File: config.mk
export PLATFORM = asap7
export DESIGN_NAME = des_ip_loader
export DESIGN_NICKNAME = d
export VERILOG_FILES = /design/src/rtl/des_ip_loader.sv
export SDC_FILE = /design/constraint.sdc
export NUM_CORES = 1
export LEC_CHECK = 0
export ABC_AREA = 0
export BUFFER_PORTS_ARGS = -buffer_cell BUFx4_ASAP7_75t_R
export CAP_MARGIN = 20
export CORE_MARGIN = 1.5
export CORE_UTILIZATION = 24
export CORNER = TC
export DETAILED_ROUTE_END_ITERATION = 10
export HOLD_SLACK_MARGIN = 10.0
export PLACE_DENSITY = 0.46
export REMOVE_ABC_BUFFERS = 1
export SLEW_MARGIN = 40
export SYNTH_ARGS = -nofsm -noshare
export SYNTH_HDL_FRONTEND = slang
export SYNTH_SLANG_ARGS = --single-unit
File: constraint.sdc
# times in ps, capacitances in fF
create_clock -name clk -period 724 [get_ports clk]
set_input_delay 144.8 -clock clk [delete_from_list [all_inputs] [get_ports clk]]
set_output_delay 144.8 -clock clk [all_outputs]
set_load 5 [all_outputs]
File: src/rtl/des_ip_loader.sv
// DES input stage: gathers eight bytes MSB-first into a 64-bit block, applies the
// initial permutation and holds L0/R0 for the round logic behind a valid/ready handshake.
module des_ip_loader (
    input  logic        clk,
    input  logic        rst,
    input  logic [1:8]  in_byte,
    input  logic        in_valid,
    output logic        in_ready,
    input  logic        flush,
    output logic [1:32] left_out,
    output logic [1:32] right_out,
    output logic        out_valid,
    input  logic        out_ready
);

    localparam int IP_TBL [64] = '{
        58, 50, 42, 34, 26, 18, 10, 2,
        60, 52, 44, 36, 28, 20, 12, 4,
        62, 54, 46, 38, 30, 22, 14, 6,
        64, 56, 48, 40, 32, 24, 16, 8,
        57, 49, 41, 33, 25, 17,  9, 1,
        59, 51, 43, 35, 27, 19, 11, 3,
        61, 53, 45, 37, 29, 21, 13, 5,
        63, 55, 47, 39, 31, 23, 15, 7
    };

    function automatic logic [1:64] ip_perm(input logic [1:64] m);
        logic [1:64] r;
        for (int i = 0; i < 64; i++) begin
            r[i+1] = m[IP_TBL[i]];
        end
        return r;
    endfunction

    logic [1:56] asm;
    logic [1:56] asm_next;
    logic [2:0]  cnt;
    logic        accept;
    logic        load;
    logic [1:64] blk_ip;

    // Only the completing byte has to wait for the output register to free up.
    always_comb begin
        in_ready = !flush && ((cnt != 3'd7) || !out_valid || out_ready);
        accept   = in_valid && in_ready;
        load     = accept && (cnt == 3'd7);
        blk_ip   = ip_perm({asm, in_byte});
        asm_next = asm;
        for (int k = 0; k < 7; k++) begin
            if (cnt == 3'(k)) begin
                asm_next[8*k+1 +: 8] = in_byte;
            end
        end
    end

    // Collection stage: byte counter and assembly register
    always_ff @(posedge clk) begin
        if (rst) begin
            cnt <= 3'd0;
            asm <= '0;
        end else if (flush) begin
            cnt <= 3'd0;
        end else if (accept) begin
            if (cnt == 3'd7) begin
                cnt <= 3'd0;
            end else begin
                cnt <= cnt + 3'd1;
                asm <= asm_next;
            end
        end
    end

    // Output stage: a load in the same cycle as a consume keeps out_valid high
    always_ff @(posedge clk) begin
        if (rst) begin
            out_valid <= 1'b0;
            left_out  <= '0;
            right_out <= '0;
        end else begin
            if (load) begin
                out_valid <= 1'b1;
                left_out  <= blk_ip[1:32];
                right_out <= blk_ip[33:64];
            end else if (out_ready) begin
                out_valid <= 1'b0;
            end
        end
    end

endmodule

==> results.md, run 1 <==
* CORE AREA at 313.7 µm²
* Compound-Gate Fraction of Synth Area at 25.70%
* Avg WL per Cell at 2.256 µm
* GPL Wtd Cong at 0.5079
* Final Hold Viols at 0
* Slew Limit Fails at 0
* Largest cells by area after synthesis: DFFHQNx1, AOI221x1, OA211x2
* Crit Path Class: flip-flop to primary output
* Critical Path Fanout Max at 23
* Row count at 65
* Max clock buf depth at 2
* Max transition margin at 45.15%
* Final-report setup violation count at 0
* Crit path DAT at 311 ps
* Post-cts hold buffer count at 0
* Reg clk slew, reported paths at 15 ps
* ANT cells at 0
* Area delta synth->final at 19.05%
* Vias in the first global route at 4774
* Synth Instances at 565
* Hold crit path type: flip-flop to flip-flop
* First-pass GRT wire length at 2644 µm
* Layout cell share with drive strength beyond 1 at 30.25%
* RSZ-0062 raised after global routing: false
* Post-synth ARST share at 0%
* Clock Skew at 4.676 ps
* WP data required at 579 ps
* Startpoint types: flip-flop
* Initial core utilization at 24.56%
* Synth cell count leaders: INVx1, DFFHQNx1, OR3x1, OA211x2, AOI221x1
* CTS tree: done
* Remaining Overflow, GRT at 0
* Final critical-path share of the clock period at 63.00%
* Largest net degree at the start of global routing at 66
* Power Density at 5371 nW/µm²
* Slowest cell on crit path: DFFHQNx1
* Status: completed
* Worst-Margin Slew at 175.5 ps
* Average cell area after synthesis at 0.1364 µm²
* CTS buffer count at 17
* Final nets at 628
* Flops & latches, synth at 124
* Finished Core Util at 29.24%
* Sequential power share at 42.0%
* Post-layout min period at 456.1 ps
* DRC viols at 0
* Clk pwr share at 54.7%
* Worst-path cell chain: OR3x1 > OA21x2 > BUFx4
* XOR/XNOR Fraction of Synth Area at 0%
* Switching Share at 21.05%
* Sequential fraction of the synthesis area at 46.93%
* # H-tree levels at 4
* Via count at 5129
* Antenna-violating nets left at 0
* Comb power frac at 3.2%
* WHS at 58.01 ps
* I/O Pins at 79
* DIE AREA at 437.6 µm²
* Synth Flop Type: DFFHQNx1
* Most frequent cell after synthesis: INVx1
* Post-synthesis simple-gate area fraction at 13.32%
* Synth unique cells at 18
* Largest delay share family, worst path: flip-flops
* Latest clock arrival within the worst-skew pair at 83 ps
* IR drop worst, VDD at 1.542 mV
* DR vias/cell at 6.766
* Peak Freq at 2192 MHz
* Max cap viols at 0
* Internal at 0.3889 mW
* Synth area leader: DFFHQNx1
* Hpwl dp at 1192 µm
* Fraction of the mapped netlist area in adder cells at 0%
* P_leak at 89.48 nW
* Placed cells at 726
* Sw power at 0.1037 mW
* CP peak stage delay at 109 ps
* Final WL at 1710 µm
* Final cell count without fillers at 758
* Largest family of logic cells by synthesized area: compound AO/OA/AOI/OAI gates
* Die Span X at 20.92 µm
* Iter 0 DRT Violations at 83
* Global-route usage over all layers at 4.833%
* Setup Fix Bufs, Post-CTS at 0
* Post-Syn Area at 77.06 µm²
* Post-CTS Resized at 0
* Initial DRT Pass Iterations at 4
* CTS root buffer: BUFx4
* Worst Setup End Kind: primary output
* Clk sinks at 124
* Die H at 20.92 µm
* Buffers on Ports at 78
* Top-area cell type share of the netlist area at 46.93%
* Bufs and invs on worst path at 1
* Yosys Warn Count at 1
* Fin Setup TNS at 0 ps
power groups by stage:
stage	Combinational (mW)	Sequential, mW	Clock [mW]
final	0.0160	0.207	0.270
after global routing	0.0170	0.207	0.280
after floorplan	0.00858	0.213	0
after detailed placement	0.0161	0.213	0
after CTS	0.0161	0.207	0.273
after global placement	0.0160	0.213	0
cells in the final DEF (no fill, tap or decap):
cell / n
INVx1: 143
DFFHQNx1: 124
BUFx4: 79
OR3x1: 74
OA211x2: 66
AOI221x1: 56
BUFx10: 20
AND3x1: 18
NOR2x1: 10
INVx3: 5
BUFx3: 5
OR5x1: 4
OR4x1: 4
BUFx24: 4
OR2x2: 3
BUFx6f: 3
OA21x2: 2
AOI211x1: 2
INVx6: 2
AND5x1: 1
OAI21x1: 1
NAND2x1: 1
INVx5: 1
state kept, by name, indices dropped and copies added, names as in the netlist:
register and flops:
cnt 3, out_valid 1, left_out 32, asm 56, right_out 32
worst paths after layout:
path,slack (ps),from,depth (start not counted),end
worst max-delay path,268,cnt[2],3,in_ready
worst min register to register,58,asm[34],1,asm[34]
worst min-delay path,58,asm[34],1,asm[34]
worst max register to register,365,cnt[0],4,left_out[3]
metal layers:
layer | global-route usage (%) | vias up | wire length, µm
M1 | - | 2029 | -
M2 | 11.21 | 2834 | 745
M3 | 8.679 | 205 | 771
M4 | 2.105 | 61 | 126
M5 | 1.799 | 0 | 67
M6 | 0 | 0 | 0
M7 | 0 | - | 0
per-stage QoR:
step	power, mW	setup WS [ps]	area, µm²
after floorplan	0.2218	111.6	72.52
after global placement	0.2294	292.1	84.72
after detailed placement	0.2295	288.1	85.16
after CTS	0.4966	265.8	91.72
after global routing	0.5033	253.9	91.74
final	0.4927	267.9	91.74
logic make-up after synthesis:
family                 after synthesis
AOI/OAI and AO/OA                  127
and+or+nand+nor                    115
buffers and inverters              199
DFF                                124
cell type report:
type	count	area, µm²
Fill cell	1430	222.0
Sequential cell	124	36.16
Multi-Input combinational cell	242	30.06
Timing Repair Buffer	86	8.835
Inverter	144	6.328
Clock buffer	25	5.934
Tap cell	130	3.791
Clock inverter	7	0.6269
Note: power is estimated with default switching activity, not from simulation.
==> run 2, diff against run 1 <==
- clock period: 724 -> 420 ps (I/O delays scaled with it)
==> results.md, run 2 (synthesis results as in run 1) <==
* Status: completed
* CTS buffer count at 17 (unchanged)
* Final Hold Viols at 0 (unchanged)
* Row count at 65 (unchanged)
* Biggest regs: asm x56, left_out x32, right_out x32
* Startpoint types: flip-flop
* Largest net degree at the start of global routing at 66 (unchanged)
* Global-route usage over all layers at 4.834% (about the same)
* Comb power frac at 3.9% (+0.7 points)
* Max transition margin at 51.16% (+6.0 points)
* Vias in the first global route at 4840 (+1.4%)
* Antenna-violating nets left at 0 (unchanged)
* Sw power at 0.1898 mW (+83%)
* Sequential power share at 45.7% (+3.7 points)
* Critical Path Fanout Max at 13 (-43%)
* Switching Share at 24.36% (+3.3 points)
* First-pass GRT wire length at 2660 µm (+0.61%)
* Clk sinks at 124 (unchanged)
* Die H at 20.92 µm (unchanged)
* Peak Freq at 2560 MHz
* Avg WL per Cell at 2.270 µm (+0.62%)
* GPL Wtd Cong at 0.5189 (+2.2%)
* CTS tree: done
* Reg clk slew, reported paths at 16 ps (+2 ps)
* # H-tree levels at 4 (unchanged)
* Post-layout min period at 390.7 ps
* Internal at 0.5893 mW (+52%)
* DIE AREA at 437.6 µm² (unchanged)
* Final WL at 1732 µm (+1.3%)
* Buffers on Ports at 78 (unchanged)
* Multi-input gate area at 30.06 µm² (unchanged)
* Fillers at 1396 (-2.4%)
* I/O Pins at 79 (unchanged)
* CTS root buffer: BUFx4
* Total Power at 0.7792 mW (+58%)
* Max clock buf depth at 2 (unchanged)
* Reg2reg start: cnt[0]
* CORE AREA at 313.7 µm² (unchanged)
* Reg with most FFs: asm
* IR drop worst, VDD at 2.258 mV (+46%)
* Iter 0 DRT Violations at 82 (-1.2%)
* P_leak at 88.17 nW (-1.5%)
* WP data required at 336 ps (-243 ps)
* Via count at 5229 (+1.9%)
* Final critical-path share of the clock period at 93.01%
* Slew Limit Fails at 0 (unchanged)
* Power Density at 8506 nW/µm² (+58%)
* Crit path DAT at 307 ps (-5 ps)
* Final nets at 633 (+0.80%)
* Launch point of the critical path: cnt[0]
* Post-CTS Resized at 0 (unchanged)
* Final-report setup violation count at 0 (unchanged)
* Initial DRT Pass Iterations at 4 (unchanged)
* Clock Skew at 6.559 ps (+1.883 ps)
* Hold crit path type: primary input to flip-flop
* Max cap viols at 0 (unchanged)
* Remaining Overflow, GRT at 0 (unchanged)
* Setup Fix Bufs, Post-CTS at 0 (unchanged)
* Finished Core Util at 29.20% (-0.042 points)
* DRC viols at 0 (unchanged)
* Area delta synth->final at 18.88%
* Post-cts hold buffer count at 0 (unchanged)
* ANT cells at 0 (unchanged)
* Worst-Margin Slew at 156.3 ps (-19.25 ps)
* Clk pwr share at 50.4% (-4.3 points)
* Max reg flops at 56 (unchanged)
* Latest clock arrival within the worst-skew pair at 86 ps (+3 ps)
* Hold Crit Start: out_ready
* DR vias/cell at 6.853 (+1.3%)
* Register area at 36.16 µm² (unchanged)
* Die Span X at 20.92 µm (unchanged)
* Initial core utilization at 24.56% (unchanged)
* Commonest non-fill, non-tap cell in the layout: INVx1
* Worst Setup End Kind: primary output
* RSZ-0062 raised after global routing: false
* Hpwl dp at 1224 µm (+2.7%)
* Layout cell share with drive strength beyond 1 at 30.81% (+0.55 points)
* Crit Path Class: flip-flop to primary output
* Commonest non-fill, non-tap cells in the layout: INVx1, DFFHQNx1, BUFx4, OR3x1, OA211x2
[run 2: cell types whose count changed in the layout (fill, tap and decap cells not counted), sizes merged]
cell | previous run | this run
CKINVDC | 0 | 2
INV | 151 | 154
[run 2: layer usage]
| metal | wire length, µm | GRT usage (%) | up-vias | share of wire [%] |
|---|---|---|---|---|
| M6 | 0 | 0 | 0 | 0 |
| M4 | 125 | 2.007 | 67 | 7.2 |
| M7 | 0 | 0 | - | 0 |
| M1 | - | - | 2039 | - |
| M5 | 67 | 1.734 | 2 | 3.9 |
| M2 | 772 | 11.26 | 2858 | 45 |
| M3 | 767 | 8.768 | 263 | 44 |
[run 2: path summary, 6_finish.rpt]
check | end | slack [ps] | cells after the start
worst max-delay path | in_ready | 29 | 4
worst min-delay path | out_valid | 37 | 3
worst max register to register | right_out[19] | 108 | 5
worst min register to register | asm[38] | 58 | 1
[run 2: stage by stage]
| step | worst slack, ps | hold WS (ps) | TNS, ps | instances | area [µm²] |
|---|---|---|---|---|---|
| 3_3_place_gp | 91.01 | 58.43 | 0 | 729 | 85.31 |
| 5_1_grt | 18.86 | 33.69 | 0 | 763 | 91.61 |
| 4_1_cts | 29.04 | 39.23 | 0 | 761 | 91.14 |
| 3_5_place_dp | 90.25 | 58.23 | 0 | 729 | 85.31 |
| 6_report | 29.34 | 37.37 | 0 | 763 | 91.61 |
| 2_1_floorplan | -171.2 | 54.72 | -11111 | 510 | 72.52 |
[run 2: power by group through the flow]
stage | Sequential [mW] | Combinational, mW | Clock [mW]
4_1_cts | 0.356 | 0.0290 | 0.397
5_1_grt | 0.355 | 0.0319 | 0.410
2_1_floorplan | 0.367 | 0.0148 | 0
3_3_place_gp | 0.367 | 0.0285 | 0
3_5_place_dp | 0.367 | 0.0288 | 0
6_report | 0.356 | 0.0301 | 0.393
[run 2: area by class of cell]
cell class / instances / area share (%)
Timing Repair Buffer: 91 / 10.31
Inverter: 144 / 6.892
Sequential cell: 124 / 39.47
Multi-Input combinational cell: 242 / 32.82
Clock buffer: 20 / 4.600
Clock inverter: 12 / 1.767
Tap cell: 130 / 4.138
[run 2: worst max-delay path: stages (launching register included)]
cell and delay (ps):
DFFHQNx1 87, BUFx3 46, OR2x2 29, OA21x2 26, BUFx4 31
==> run 3, diff against run 2 <==
- CORE_ASPECT_RATIO: default -> 1.5
==> results.md, run 3 (synthesis results as in run 1) <==
* CTS root buffer: BUFx8
* Max cap viols at 0 (unchanged)
* DR vias/cell at 6.392 (-6.7%)
* Largest delay share family, worst path: flip-flops
* CTS tree: done
* DIE AREA at 439.8 µm² (+0.51%)
* Initial DRT Pass Iterations at 4 (unchanged)
* Hold Crit Start: out_ready
* CTS buffer count at 17 (unchanged)
* Biggest regs: asm x56, left_out x32, right_out x32
* Iter 0 DRT Violations at 90 (+9.8%)
* Fin Setup TNS at 0 ps (unchanged)
* Worst-path cell chain: BUFx3 > OR2x2 > OA21x2 > BUFx4
* Placed cells at 758 (+4.0%)
* Post-CTS Resized at 0 (unchanged)
* DRC viols at 0 (unchanged)
* Avg WL per Cell at 2.195 µm (-3.3%)
* Final cell count without fillers at 794 (+4.1%)
* Reg clk slew, reported paths at 12 ps (-4 ps)
* Buffers on Ports at 78 (unchanged)
* Global-route usage over all layers at 4.932% (+0.097 points)
* Post-layout min period at 368.1 ps (-22.58 ps)
* Total Power at 0.8894 mW (+14%)
* Bufs and invs on worst path at 2 (unchanged)
* RSZ-0062 raised after global routing: false
* Fillers at 1427 (+2.2%)
* Setup Fix Bufs, Post-CTS at 0 (unchanged)
* Clock Skew at 6.510 ps (-0.04861 ps)
* Max transition margin at 40.37% (-11 points)
* Area delta synth->final at 22.90%
* Worst-Margin Slew at 190.8 ps (+34.54 ps)
* Latest clock arrival within the worst-skew pair at 78 ps (-8 ps)
* Hpwl dp at 1231 µm (+0.60%)
* Pre-CTS setup slack at 116.5 ps (+26.26 ps)
* Antenna-violating nets left at 0 (unchanged)
* R2r setup slk at 113 ps (+5 ps)
* Final WL at 1743 µm (+0.64%)
* Placed cell area at 86.15 µm² (+0.99%)
* Peak Freq at 2717 MHz (+6.1%)
* Largest net degree at the start of global routing at 66 (unchanged)
* Initial core utilization at 24.47% (-0.097 points)
* Post-cts hold buffer count at 0 (unchanged)
* Startpoint types: flip-flop
* Reg with most FFs: asm
* # H-tree levels at 4 (unchanged)
* ANT cells at 0 (unchanged)
* Status: completed
* Slowest cell on crit path: DFFHQNx1
* Max reg flops at 56 (unchanged)
* CP peak stage delay at 74 ps (-13 ps)
* Crit Path Class: flip-flop to primary output
* Die Span X at 17.63 µm (-16%)
* Row count at 80 (+23%)
* Reg2reg start: cnt[2]
* GPL Wtd Cong at 0.5149 (-0.77%)
* Post-layout instance area at 94.70 µm² (+3.4%)
* Critical Path Fanout Max at 16 (+3)
* Slew Limit Fails at 0 (unchanged)
* Worst Reg2Reg Path Length in Cells at 4 (-1)
* Hold crit path type: primary input to flip-flop
* IR drop worst, VDD at 3.614 mV (+60%)
* Vias in the first global route at 4874 (+0.70%)
* Power Density at 9392 nW/µm² (+10%)
* Final-report setup violation count at 0 (unchanged)
* Final critical-path share of the clock period at 87.64% (-5.4 points)
* Final nets at 634 (+0.16%)
* Final Hold Viols at 0 (unchanged)
* Clk sinks at 124 (unchanged)
* Layout cell share with drive strength beyond 1 at 30.91% (+0.11 points)
* Commonest non-fill, non-tap cell in the layout: INVx1
* Min-Delay Path Depth at 3 (unchanged)
* Reg2reg end: asm[21]
* WP data required at 336 ps (about the same)
* Die H at 24.95 µm (+19%)
* CORE AREA at 314.9 µm² (+0.39%)
* Finished Core Util at 30.07% (+0.87 points)
* P_leak at 91.98 nW (+4.3%)
* Worst Setup End Kind: primary output
* Crit path DAT at 284 ps (-23 ps)
* WHS at 45.01 ps (+7.638 ps)
* Via count at 5075 (-2.9%)
* Commonest non-fill, non-tap cells in the layout: INVx1, DFFHQNx1, BUFx4, OR3x1, OA211x2
* I/O Pins at 79 (unchanged)
* Remaining Overflow, GRT at 0 (unchanged)
* Final worst setup slack at 51.92 ps (+22.58 ps)
* First-pass GRT wire length at 2699 µm (+1.5%)
* Hold Crit Endpoint: out_valid
* Max clock buf depth at 2 (unchanged)
run 3: changes by cell type in the layout (fill, tap and decap cells not counted), moves of 2 or more:
cell     change
BUFx10      -18
BUFx3        -2
BUFx16f     +17
INVx3        +3
run 3: how the worst max path moves through the flow:
stage,startpoint,endpoint,slack [ps],depth (start not counted)
after floorplan,cnt[0],left_out[10],-171,3
after global placement,flush,asm[34],120,5
after detailed placement,flush,asm[34],117,5
after CTS,cnt[0],in_ready,52,4
after global routing,cnt[0],in_ready,42,4
final,cnt[0],in_ready,52,4
run 3: power by group:
part | internal, mW | switching (mW)
Sequential | 0.356 | 0.00199
Clock | 0.310 | 0.189
Combinational | 0.0100 | 0.0216
run 3: worst reg2reg max path, delay by kind of cell (launching register included):
family | cells | stage delay, ps
flops | 1 | 82
simple gates | 2 | 129
compound gates | 1 | 36
buf+inv | 1 | 45
run 3: area by class of cell:
cell class	count	area [µm²]	share of cell area [%]
clock inverters	14	1.750	1.848
well taps	160	4.666	4.927
clock buffers	18	5.745	6.066
flip-flops and latches	124	36.16	38.18
repair buffers	92	10.00	10.56
inverters	144	6.313	6.667
multi-input cells	242	30.06	31.75
run 3: per-layer routing:
| layer | GRT usage (%) | wire (µm) | vias to the layer above |
|---|---|---|---|
| M7 | 0 | 0 | - |
| M3 | 9.798 | 853 | 236 |
| M5 | 1.445 | 40 | 0 |
| M2 | 10.71 | 713 | 2754 |
| M4 | 2.151 | 135 | 44 |
| M1 | - | - | 2041 |
| M6 | 0 | 0 | 0 |
